==> src/rtl/pipe_stage_reg.sv <==
// pipe_stage_reg: parametrised inter-stage pipeline register with valid/ready
// handshake, optional two-entry skid buffer, synchronous flush (bubble insert)
// and a saturating stall-cycle counter for performance debug.
module pipe_stage_reg #(
    parameter int unsigned DATA_W = 64,
    parameter int unsigned CTRL_W = 2,
    parameter int unsigned ADDR_W = 5,
    parameter int unsigned SKID   = 1,
    parameter int unsigned CNT_W  = 16
) (
    input  logic              clk_i,
    input  logic              rst_i,
    input  logic              flush_i,
    input  logic              valid_i,
    output logic              ready_o,
    input  logic [CTRL_W-1:0] ctrl_i,
    input  logic [ADDR_W-1:0] rd_addr_i,
    input  logic [DATA_W-1:0] data_i,
    output logic              valid_o,
    input  logic              ready_i,
    output logic [CTRL_W-1:0] ctrl_o,
    output logic [ADDR_W-1:0] rd_addr_o,
    output logic [DATA_W-1:0] data_o,
    output logic [CNT_W-1:0]  stall_cnt_o
);

    typedef enum logic [1:0] {
        ST_EMPTY = 2'd0,
        ST_ONE   = 2'd1,
        ST_TWO   = 2'd2
    } state_t;

    state_t             r_state;
    state_t             w_state_nxt;
    logic               r_ready;

    logic [CTRL_W-1:0]  r_main_ctrl;
    logic [ADDR_W-1:0]  r_main_addr;
    logic [DATA_W-1:0]  r_main_data;
    logic [CTRL_W-1:0]  r_skid_ctrl;
    logic [ADDR_W-1:0]  r_skid_addr;
    logic [DATA_W-1:0]  r_skid_data;
    logic [CNT_W-1:0]   r_stall_cnt;

    logic               w_valid;
    logic               w_in_xfer;
    logic               w_out_xfer;
    logic               w_load_main_in;
    logic               w_load_main_skid;
    logic               w_load_skid;
    logic               w_clr_ctrl;

    assign w_valid    = (r_state != ST_EMPTY);
    // With the skid buffer ready_o comes straight from a flop; without it the
    // stage can accept whenever the head is leaving or absent.
    assign ready_o    = (SKID != 0) ? r_ready : (!w_valid || ready_i);
    assign w_in_xfer  = valid_i && ready_o;
    assign w_out_xfer = w_valid && ready_i;

    assign valid_o     = w_valid;
    assign ctrl_o      = r_main_ctrl;
    assign rd_addr_o   = r_main_addr;
    assign data_o      = r_main_data;
    assign stall_cnt_o = r_stall_cnt;

    // Next-state and storage-load decode; flush overrides every transfer.
    always_comb begin
        w_state_nxt      = r_state;
        w_load_main_in   = 1'b0;
        w_load_main_skid = 1'b0;
        w_load_skid      = 1'b0;
        w_clr_ctrl       = 1'b0;
        if (flush_i) begin
            w_state_nxt = ST_EMPTY;
            w_clr_ctrl  = 1'b1;
        end else begin
            unique case (r_state)
                ST_EMPTY: begin
                    if (w_in_xfer) begin
                        w_state_nxt    = ST_ONE;
                        w_load_main_in = 1'b1;
                    end
                end
                ST_ONE: begin
                    if (w_in_xfer && w_out_xfer) begin
                        w_load_main_in = 1'b1;
                    end else if (w_in_xfer && (SKID != 0)) begin
                        w_state_nxt = ST_TWO;
                        w_load_skid = 1'b1;
                    end else if (w_out_xfer) begin
                        w_state_nxt = ST_EMPTY;
                        w_clr_ctrl  = 1'b1;
                    end
                end
                ST_TWO: begin
                    if (w_out_xfer) begin
                        w_state_nxt      = ST_ONE;
                        w_load_main_skid = 1'b1;
                    end
                end
                default: begin
                    w_state_nxt = ST_EMPTY;
                    w_clr_ctrl  = 1'b1;
                end
            endcase
        end
    end

    // State register and registered ready (low exactly while two entries are held).
    always_ff @(posedge clk_i or posedge rst_i) begin
        if (rst_i) begin
            r_state <= ST_EMPTY;
            r_ready <= 1'b1;
        end else begin
            r_state <= w_state_nxt;
            r_ready <= (w_state_nxt != ST_TWO);
        end
    end

    // Main register: loads input or skid contents; control cleared on bubbles.
    always_ff @(posedge clk_i or posedge rst_i) begin
        if (rst_i) begin
            r_main_ctrl <= '0;
            r_main_addr <= '0;
            r_main_data <= '0;
        end else begin
            if (w_clr_ctrl) begin
                r_main_ctrl <= '0;
            end else if (w_load_main_in) begin
                r_main_ctrl <= ctrl_i;
            end else if (w_load_main_skid) begin
                r_main_ctrl <= r_skid_ctrl;
            end
            if (w_load_main_in) begin
                r_main_addr <= rd_addr_i;
                r_main_data <= data_i;
            end else if (w_load_main_skid) begin
                r_main_addr <= r_skid_addr;
                r_main_data <= r_skid_data;
            end
        end
    end

    // Skid register: captures the entry accepted while the head is stalled.
    always_ff @(posedge clk_i or posedge rst_i) begin
        if (rst_i) begin
            r_skid_ctrl <= '0;
            r_skid_addr <= '0;
            r_skid_data <= '0;
        end else if (w_load_skid) begin
            r_skid_ctrl <= ctrl_i;
            r_skid_addr <= rd_addr_i;
            r_skid_data <= data_i;
        end
    end

    // Saturating count of cycles where the head is valid but not accepted.
    always_ff @(posedge clk_i or posedge rst_i) begin
        if (rst_i) begin
            r_stall_cnt <= '0;
        end else if (w_valid && !ready_i && (r_stall_cnt != '1)) begin
            r_stall_cnt <= r_stall_cnt + CNT_W'(1);
        end
    end

endmodule

==> config.mk <==
export PLATFORM = asap7
export DESIGN_NAME = pipe_stage_reg
export DESIGN_NICKNAME = d
export VERILOG_FILES = /design/src/rtl/pipe_stage_reg.sv
export SDC_FILE = /design/constraint.sdc
export NUM_CORES = 1
export LEC_CHECK = 0
export ABC_CLOCK_PERIOD_IN_PS = 530
export BUFFER_PORTS_ARGS = -buffer_cell BUFx4_ASAP7_75t_R
export CORE_ASPECT_RATIO = 2
export CORE_UTILIZATION = 51
export CORNER = BC
export CTS_BUF_LIST = BUFx16f_ASAP7_75t_R
export CTS_CLUSTER_SIZE = 28
export DETAILED_ROUTE_END_ITERATION = 7
export PLACE_DENSITY = 0.76
export SLEW_MARGIN = 30
export SYNTH_ARGS = -nofsm -noshare
export SYNTH_HDL_FRONTEND = slang
export SYNTH_SLANG_ARGS = --single-unit
==> constraint.sdc <==
# times in ps, capacitances in fF
create_clock -name clk_i -period 530 [get_ports clk_i]
set_input_delay 106 -clock clk_i [delete_from_list [all_inputs] [get_ports clk_i]]
set_output_delay 106 -clock clk_i [all_outputs]
set_load 10 [all_outputs]
==> results of run 1 <==
-- placed cells by master (no fill, tap or decap), drive strengths merged --
| cell | instances |
|---|---|
| OA21 | 72 |
| NOR3 | 1 |
| NOR2 | 79 |
| TIEHI | 161 |
| AO21 | 6 |
| AND5 | 1 |
| XNOR2 | 12 |
| OA211 | 1 |
| AO221 | 71 |
| AND2 | 4 |
| OAI21 | 3 |
| OR3 | 8 |
| AOI21 | 1 |
| BUF | 188 |
| OR4 | 7 |
| INV | 108 |
| DFFASRHQN | 161 |
| OR2 | 2 |
| OR5 | 4 |
| NAND2 | 75 |
-- power by group --
group          internal (mW)  switching (mW)  leakage (nW)
sequential             0.558          0.0760          19.2
clock                  0.300           0.190          5.95
combinational          0.230           0.313          37.2
-- logic make-up after synthesis --
group	Yosys count	share of synthesized area [%]
AOI/OAI and AO/OA	154	17.8
xor gates and xnor gates	12	1.86
buffers and inverters	136	7.20
DFF	161	57.6
other	1	0.0413
and+or+nand+nor	181	15.5
-- through the flow --
| stage | instances | setup WS, ps |
|---|---|---|
| global placement | 1083 | 195 |
| global route | 1115 | 233 |
| CTS | 1113 | 240 |
| detailed placement | 1083 | 194 |
| floorplan | 805 | 6.18 |
| finish | 1115 | 240 |
-- cell usage after synthesis (all sizes together), types with 3 or more instances --
| library cell | count |
|---|---|
| OR5 | 4 |
| AO221 | 71 |
| AO21 | 6 |
| OA21 | 72 |
| XNOR2 | 12 |
| OAI21 | 3 |
| NAND2 | 75 |
| OR3 | 8 |
| NOR2 | 79 |
| OR4 | 7 |
| BUF | 41 |
| AND2 | 4 |
| DFFASRHQN | 161 |
| INV | 95 |
-- worst max-delay path by stage --
stage / start / to / cells past startpoint
after global placement: ready_i / data_o[42] / 6
after floorplan: rst_i / ready_o / 1
final: ready_i / data_o[42] / 6
after global routing: ready_i / data_o[7] / 6
after detailed placement: ready_i / data_o[42] / 6
after CTS: ready_i / data_o[42] / 6
-- flip-flops by register name, summed over array words and instances, names as in the netlist --
signal       flops
stall_cnt_o     16
rd_addr_o        5
ready_o          1
ctrl_o           2
data_o          64
r_skid_data     64
r_skid_addr      5
r_state          2
r_skid_ctrl      2
-- final cells by class --
cell class	count	area [um^2]
Fill cell	1039	67.5
Sequential cell	161	61.0
Multi-Input combinational cell	347	37.2
Timing Repair Buffer	171	18.0
Tie cell	161	7.04
Clock buffer	17	5.45
Tap cell	150	4.37
Inverter	95	4.20
Clock inverter	13	0.744
-- worst max-delay path: stages --
cell and delay (ps):
BUFx4 19, NAND2x1 7, OR3x2 68, BUFx3 68, NOR2x1 16, AO221x1 19
-- per-layer routing --
layer  wire length [um]  part of all wire (%)  up-vias
M2                  710                    33     4039
M3                 1130                    52      527
M7                    0                     0        -
M1                    -                     -     2593
M6                    0                     0        0
M5                  103                   4.8        0
M4                  219                    10       88
==> reports/results.txt, run 1 <==
slew margin rel.: 51.0%
Area contributors post-synth: DFFASRHQNx1 (58%), AO221x1 (9.8%), OA21x2 (6.9%), NOR2x1 (6.5%), NAND2x1 (6.2%)
worst-skew pair later-pin latency: 49 ps
syn avg cell area: 0.164 um^2
CTS resizes: 0
worst path arrival time: 320 ps
die height: 22.4 um
TNS Setup: 0 ps
# DRC: 0
final instance area: 138 um^2
busiest grt layer: M2
core area: 206 um^2
ANT nets after route: 0
cell area power density: 12100 nW/um^2
largest net degree at the start of global routing: 83
RSZ-0062 raised after global routing: false
TritonCTS clock tree: built
Max Slew Vio Count: 0
area growth from synthesis to layout: 30.4%
Slew @ Worst Pin: 157 ps
diode count: 0
initial drt markers: 297
WL per Instance: 1.94 um
DRT Wirelength: 2.16 mm
CTS sink cnt: 161
CP Capture Type: register
dpl cell area: 131 um^2
io pins: 165
largest area contributor in the netlist: DFFASRHQNx1
port buffer count: 164
Fmax: 3450 MHz
maximum VDD drop: 0.00454 V
CP Max Fanout: 40
clock slew at the register clock pins of the worst setup and hold paths: 9 ps
DP HPWL: 1.45 mm
CTS buffer count: 17
Pre-antenna DRT Iters: 4
FF-to-FF path depth: 5
status: complete, no violations
hold slack: 45.0 ps
Clock Path Buffers: 2
Cells after Synth: 645
Final #Nets: 1030
Initial Util: 51.5%
Yosys cell types: 28
grt M3 use: 20.7%
placer congestion estimate: 0.558
Seq/Total Area, Yosys: 57.6%
Synth top area share: 57.6%
Hold Vio Cnt, Final: 0
post-CTS setup buffers: 0
CP required: 560 ps
vias after detailed routing: 7247
CP startpoint kind: primary input
Root Driver: BUFx16f
max cap viols: 0
die footprint: 273 um^2
vias per cell: 6.50
M2 Usage GRT: 21.1%
Reg2Reg Launch Point: r_state[0]
M4 Track Usage GR: 3.43%
Crit Reg-Reg Endpoint: data_o[42]
hold path depth: 1
# H-tree levels: 4
leakage power: 62.4 nW
Tot GR Track Use: 9.99%
Async SR Flop Fraction: 100%
share of cells above drive strength 1: 30.1%
number of global-route vias before repair: 6923
Finished Core Util: 67.1%
reg-to-reg setup timing slack: 250 ps
Synth Flop Type: DFFASRHQNx1
Clock Skew: 7.09 ps
Hold Crit Start: stall_cnt_o[15]
Core Rows: 75
hold buffers post-CTS: 0
Worst Hold Class: register to register
Synth Warn #: 1
CP Class: primary input to register
first-pass GRT wire length: 3.52 mm
synthesized cell area: 106 um^2
fin crit share: 54.6%
Hold Path Sink: stall_cnt_o[15]
gr ovfl total: 0
Total Power: 1.67 mW
Setup Viol. Count Final: 0
Die Span X: 12.2 um
FF+latch count, synth: 161
min cycle time layout: 290 ps
Power figures use the tool's default switching activity.
==> run 2: changes to the inputs <==
ABC_CLOCK_PERIOD_IN_PS = 300   (was 530)
CORE_UTILIZATION = 56   (was 51)
PLACE_DENSITY = 0.79   (was 0.76)
clock period = 300 ps   (was 530 ps; I/O delays follow)
==> run 2 against run 1 <==
Via count increased by 1.1%. Sequential share of layout area barely moved. Sequential power rose by 77%. Critical path depth down 1. Clock power grew 80%. Combinational power increased by 77%.
==> reports/results.txt, run 2 (synthesis gave the netlist of run 1 again) <==
Total Power: 2.97 mW (+78%)
clock slew at the register clock pins of the worst setup and hold paths: 12 ps (+3 ps)
die height: 21.4 um (-4.2%)
maximum VDD drop: 0.00841 V (+85%)
most frequent cells in the layout: BUFx4 (164), DFFASRHQNx1 (161), TIEHIx1 (161)
status: complete, no violations
WL per Instance: 2.01 um (+4.0%)
worst-skew pair later-pin latency: 49 ps (about the same)
io pins: 165 (unchanged)
vias after detailed routing: 7328 (+1.1%)
min cycle time layout: 249 ps
cell area power density: 21500 nW/um^2 (+78%)
DP HPWL: 1.61 mm (+11%)
ANT nets after route: 0 (unchanged)
worst path arrival time: 279 ps (-41 ps)
share of cells above drive strength 1: 30.9% (+0.84 points)
Register Area: 61.0 um^2 (unchanged)
port buffer count: 164 (unchanged)
first-pass GRT wire length: 3.55 mm (+0.71%)
CP Class: register to register
core area: 185 um^2 (-9.9%)
Non-Filler Instances: 1113 (-0.18%)
RSZ-0062 raised after global routing: false
placer congestion estimate: 0.573 (+2.7%)
# placed instances: 1083 (unchanged)
Die Span X: 11.7 um (-3.8%)
diode count: 0 (unchanged)
Clock Skew: 6.72 ps (-0.369 ps)
gr ovfl total: 0 (unchanged)
Slew @ Worst Pin: 134 ps (-22.8 ps)
CTS buffer count: 17 (unchanged)
Setup Viol. Count Final: 0 (unchanged)
final instance area: 138 um^2 (about the same)
slew margin rel.: 58.1% (+7.1 points)
area of the multi-input gates: 37.2 um^2 (unchanged)
vias per cell: 6.58 (+1.3%)
largest net degree at the start of global routing: 72 (-13%)
CP startpoint kind: register
CTS resizes: 0 (unchanged)
Pre-antenna DRT Iters: 4 (unchanged)
area growth from synthesis to layout: 30.4% (about the same)
commonest non-fill, non-tap cell in the layout: BUFx4
DRT Wirelength: 2.24 mm (+3.8%)
initial drt markers: 296 (-0.34%)
post-CTS setup buffers: 0 (unchanged)
CP required: 330 ps (-230 ps)
Finished Core Util: 74.5% (+7.4 points)
Worst Hold Class: primary input to register
CP Max Fanout: 71 (+78%)
leakage power: 62.8 nW (+0.67%)
Hold Vio Cnt, Final: 0 (unchanged)
Final #Nets: 1036 (+0.58%)
Max Slew Vio Count: 0 (unchanged)
CTS sink cnt: 161 (unchanged)
TNS Setup: 0 ps (unchanged)
dpl cell area: 132 um^2 (+0.40%)
max cap viols: 0 (unchanged)
Core Rows: 71 (-5.3%)
# DRC: 0 (unchanged)
fin crit share: 83.0%
# H-tree levels: 4 (unchanged)
Fmax: 4010 MHz
TritonCTS clock tree: built
reg-to-reg setup timing slack: 51 ps (-199 ps)
fill cell count: 880 (-15%)
Initial Util: 57.1% (+5.6 points)
die footprint: 251 um^2 (-7.8%)
hold buffers post-CTS: 0 (unchanged)
number of global-route vias before repair: 7168 (+3.5%)
Tot GR Track Use: 10.9% (+0.93 points)
Root Driver: BUFx16f
CP Capture Type: register
Clock Path Buffers: 2 (unchanged)
run 2: power by group:
group | internal [mW] | switching (mW) | leakage [nW]
Combinational | 0.406 | 0.559 | 37.4
Clock | 0.535 | 0.349 | 6.15
Sequential | 0.986 | 0.136 | 19.2
Total | 1.93 | 1.04 | 62.8
run 2: metal layers:
layer | GRT usage (%) | wire length, um | up-vias
M2 | 22.0 | 709 | 4038
M4 | 3.14 | 220 | 104
M6 | 0 | 0 | 0
M7 | 0 | 0 | -
M1 | - | - | 2606
M3 | 24.1 | 1200 | 578
M5 | 4.01 | 105 | 2
run 2: worst max-delay path: stages, from the launching register on:
cell	delay, ps
DFFASRHQNx1	40
BUFx3	21
AO21x1	34
AND5x2	35
BUFx3	53
AO221x1	35
run 2: path summary, 6_finish.rpt:
check                                 from               to  depth (start not counted)
hold reg to reg            stall_cnt_o[15]  stall_cnt_o[15]                          1
max in group asynchronous            rst_i       data_o[10]                          3
setup / recovery                r_state[0]       data_o[40]                          5
min in group asynchronous            rst_i       data_o[53]                          2
hold / removal                   data_i[2]   r_skid_data[2]                          2
setup reg to reg                r_state[0]       data_o[40]                          5
run 2: metrics by stage:
stage                     hold WS (ps)  setup WS [ps]
after floorplan                   40.8           28.2
after global placement            43.6           49.8
after detailed placement          44.5           45.8
after CTS                         30.1           57.9
after global routing              30.8           47.4
final                             31.4           50.9
run 2: final cells by class:
class | instances | area share (%)
sequential | 161 | 44.2
clock inverter | 13 | 0.665
tap | 142 | 3.00
clock buffer | 17 | 3.95
multi-input combinational | 347 | 26.9
tie | 161 | 5.10
timing repair buffer | 177 | 13.1
inverter | 95 | 3.04
==> run 3: changes to the inputs <==
ABC_CLOCK_PERIOD_IN_PS = 230   (was 300)
clock period = 230 ps   (was 300 ps; I/O delays follow)
==> run 3 against run 2 <==
Global-route usage grew 0.50 points. Utilization grew 0.92 points. Cell count grew 0.72%. Sequential cell count is the same. Largest power group unchanged. Clock skew grew 0.68 ps.
==> reports/results.txt, run 3 (synthesis gave the netlist of run 1 again) <==
status: complete, no violations
diode count: 0 (unchanged)
die height: 21.4 um (unchanged)
TritonCTS clock tree: built
Initial Util: 57.1% (unchanged)
Tot GR Track Use: 11.4% (+0.50 points)
hold buffers post-CTS: 0 (unchanged)
worst-skew pair later-pin latency: 49 ps (about the same)
most frequent cells in the layout: BUFx4 (164), DFFASRHQNx1 (161), TIEHIx1 (161)
share of cells above drive strength 1: 31.8% (+0.87 points)
Worst Hold Class: primary input to asynchronous set/reset pin
Final #Nets: 1042 (+0.58%)
CP startpoint kind: register
initial drt markers: 330 (+11%)
Fmax: 4600 MHz (+15%)
Hold Vio Cnt, Final: 0 (unchanged)
Slew @ Worst Pin: 89.4 ps (-44.5 ps)
fin crit share: 94.5% (+11 points)
CTS sink cnt: 161 (unchanged)
maximum VDD drop: 0.0115 V (+37%)
Setup WS pre-CTS: 7.77 ps (-38.0 ps)
clock slew at the register clock pins of the worst setup and hold paths: 11 ps (about the same)
slew margin rel.: 72.1% (+14 points)
Finished Core Util: 75.5% (+0.92 points)
TNS Setup: 0 ps (unchanged)
DRT Wirelength: 2.31 mm (+2.9%)
commonest non-fill, non-tap cell in the layout: BUFx4
CP required: 261 ps (-69 ps)
worst path arrival time: 249 ps (-31 ps)
Clock Path Buffers: 2 (unchanged)
Clock Skew: 7.41 ps (+0.684 ps)
grt M3 use: 25.6% (+1.5 points)
vias per cell: 6.64 (+0.91%)
CP most frequent cell: OR5x1
port buffer count: 164 (unchanged)
vias after detailed routing: 7448 (+1.6%)
RSZ-0062 raised after global routing: false
hold slack: 13.3 ps (-18.1 ps)
area growth from synthesis to layout: 32.0%
CTS buffer count: 17 (unchanged)
max cap viols: 0 (unchanged)
io pins: 165 (unchanged)
cell area power density: 28100 nW/um^2 (+31%)
Pre-antenna DRT Iters: 5 (+1)
Crit-path slowest cell: DFFASRHQNx1
Worst path max stage delay: 53 ps (about the same)
core area: 185 um^2 (unchanged)
CP Max Fanout: 5 (-93%)
Core Rows: 71 (unchanged)
Root Driver: BUFx16f
CP cell instances: OR5x1 -> OR5x1 -> OAI21x1 -> OR3x1 -> XNOR2x2
Max Slew Vio Count: 0 (unchanged)
CP Capture Type: register
# DRC: 0 (unchanged)
DP HPWL: 1.67 mm (+3.6%)
leakage power: 66.0 nW (+5.1%)
largest net degree at the start of global routing: 93 (+29%)
WL per Instance: 2.06 um (+2.2%)
min cycle time layout: 217 ps (-31.7 ps)
M4 Track Usage GR: 3.75% (+0.61 points)
busiest grt layer: M3
first-pass GRT wire length: 3.69 mm (+4.1%)
Worst Slack Setup Final: 12.6 ps (-38.3 ps)
CP Class: register to register
gr ovfl total: 0 (unchanged)
placer congestion estimate: 0.565 (-1.4%)
M2 Usage GRT: 22.4% (+0.42 points)
ANT nets after route: 0 (unchanged)
die footprint: 251 um^2 (unchanged)
Setup Viol. Count Final: 0 (unchanged)
number of global-route vias before repair: 7292 (+1.7%)
Die Span X: 11.7 um (unchanged)
# H-tree levels: 4 (unchanged)
[run 3: worst paths after layout]
check	startpoint	end	slack (ps)	depth (start not counted)
setup / recovery	stall_cnt_o[8]	stall_cnt_o[2]	13	5
hold / removal	rst_i	data_o[36]	13	2
setup reg to reg	stall_cnt_o[8]	stall_cnt_o[2]	13	5
hold reg to reg	stall_cnt_o[14]	stall_cnt_o[14]	48	2
max in group asynchronous	rst_i	r_skid_data[10]	147	3
min in group clk_i	ctrl_i[1]	r_skid_ctrl[1]	17	2
[run 3: repair_timing]
action	in CTS	in global routing
setup buffers	0	1
endpoints found under the setup margin	0	50
resized for setup	0	2
[run 3: cell type report]
cell class | instances | area, um^2
Clock buffer | 17 | 5.45
Clock inverter | 15 | 1.17
Fill cell | 899 | 45.5
Inverter | 95 | 4.20
Multi-Input combinational cell | 347 | 37.3
Sequential cell | 161 | 61.0
Tap cell | 142 | 4.14
Tie cell | 161 | 7.04
Timing Repair Buffer | 183 | 19.4
[run 3: power by group]
part / switching [mW] / total (mW) / leakage [nW] / internal, mW
Clock: 0.477 / 1.18 / 6.36 / 0.707
Sequential: 0.173 / 1.46 / 19.2 / 1.28
Combinational: 0.743 / 1.29 / 40.4 / 0.544
[run 3: stage by stage]
| stage | cells | total power, mW | instance area, um^2 |
|---|---|---|---|
| 2_1_floorplan | 805 | 2.41 | 113 |
| 3_3_place_gp | 1088 | 2.73 | 133 |
| 3_5_place_dp | 1088 | 2.75 | 133 |
| 4_1_cts | 1120 | 3.94 | 140 |
| 5_1_grt | 1121 | 4.02 | 140 |
| 6_report | 1121 | 3.93 | 140 |
[run 3: critical path: cells and delay by family, from the launching register on]
kind / cells / cell delay (ps)
XOR/XNOR: 1 / 23
flip-flops: 1 / 53
AO/OA/AOI/OAI: 1 / 23
AND/OR/NAND/NOR: 3 / 96
[run 3: metal layers]
layer	part of all wire (%)	vias to the layer above	wire, um
M1	-	2621	-
M2	29	4055	668
M3	55	666	1270
M4	11	106	262
M5	4.6	0	105
M6	0	0	0
M7	0	-	0
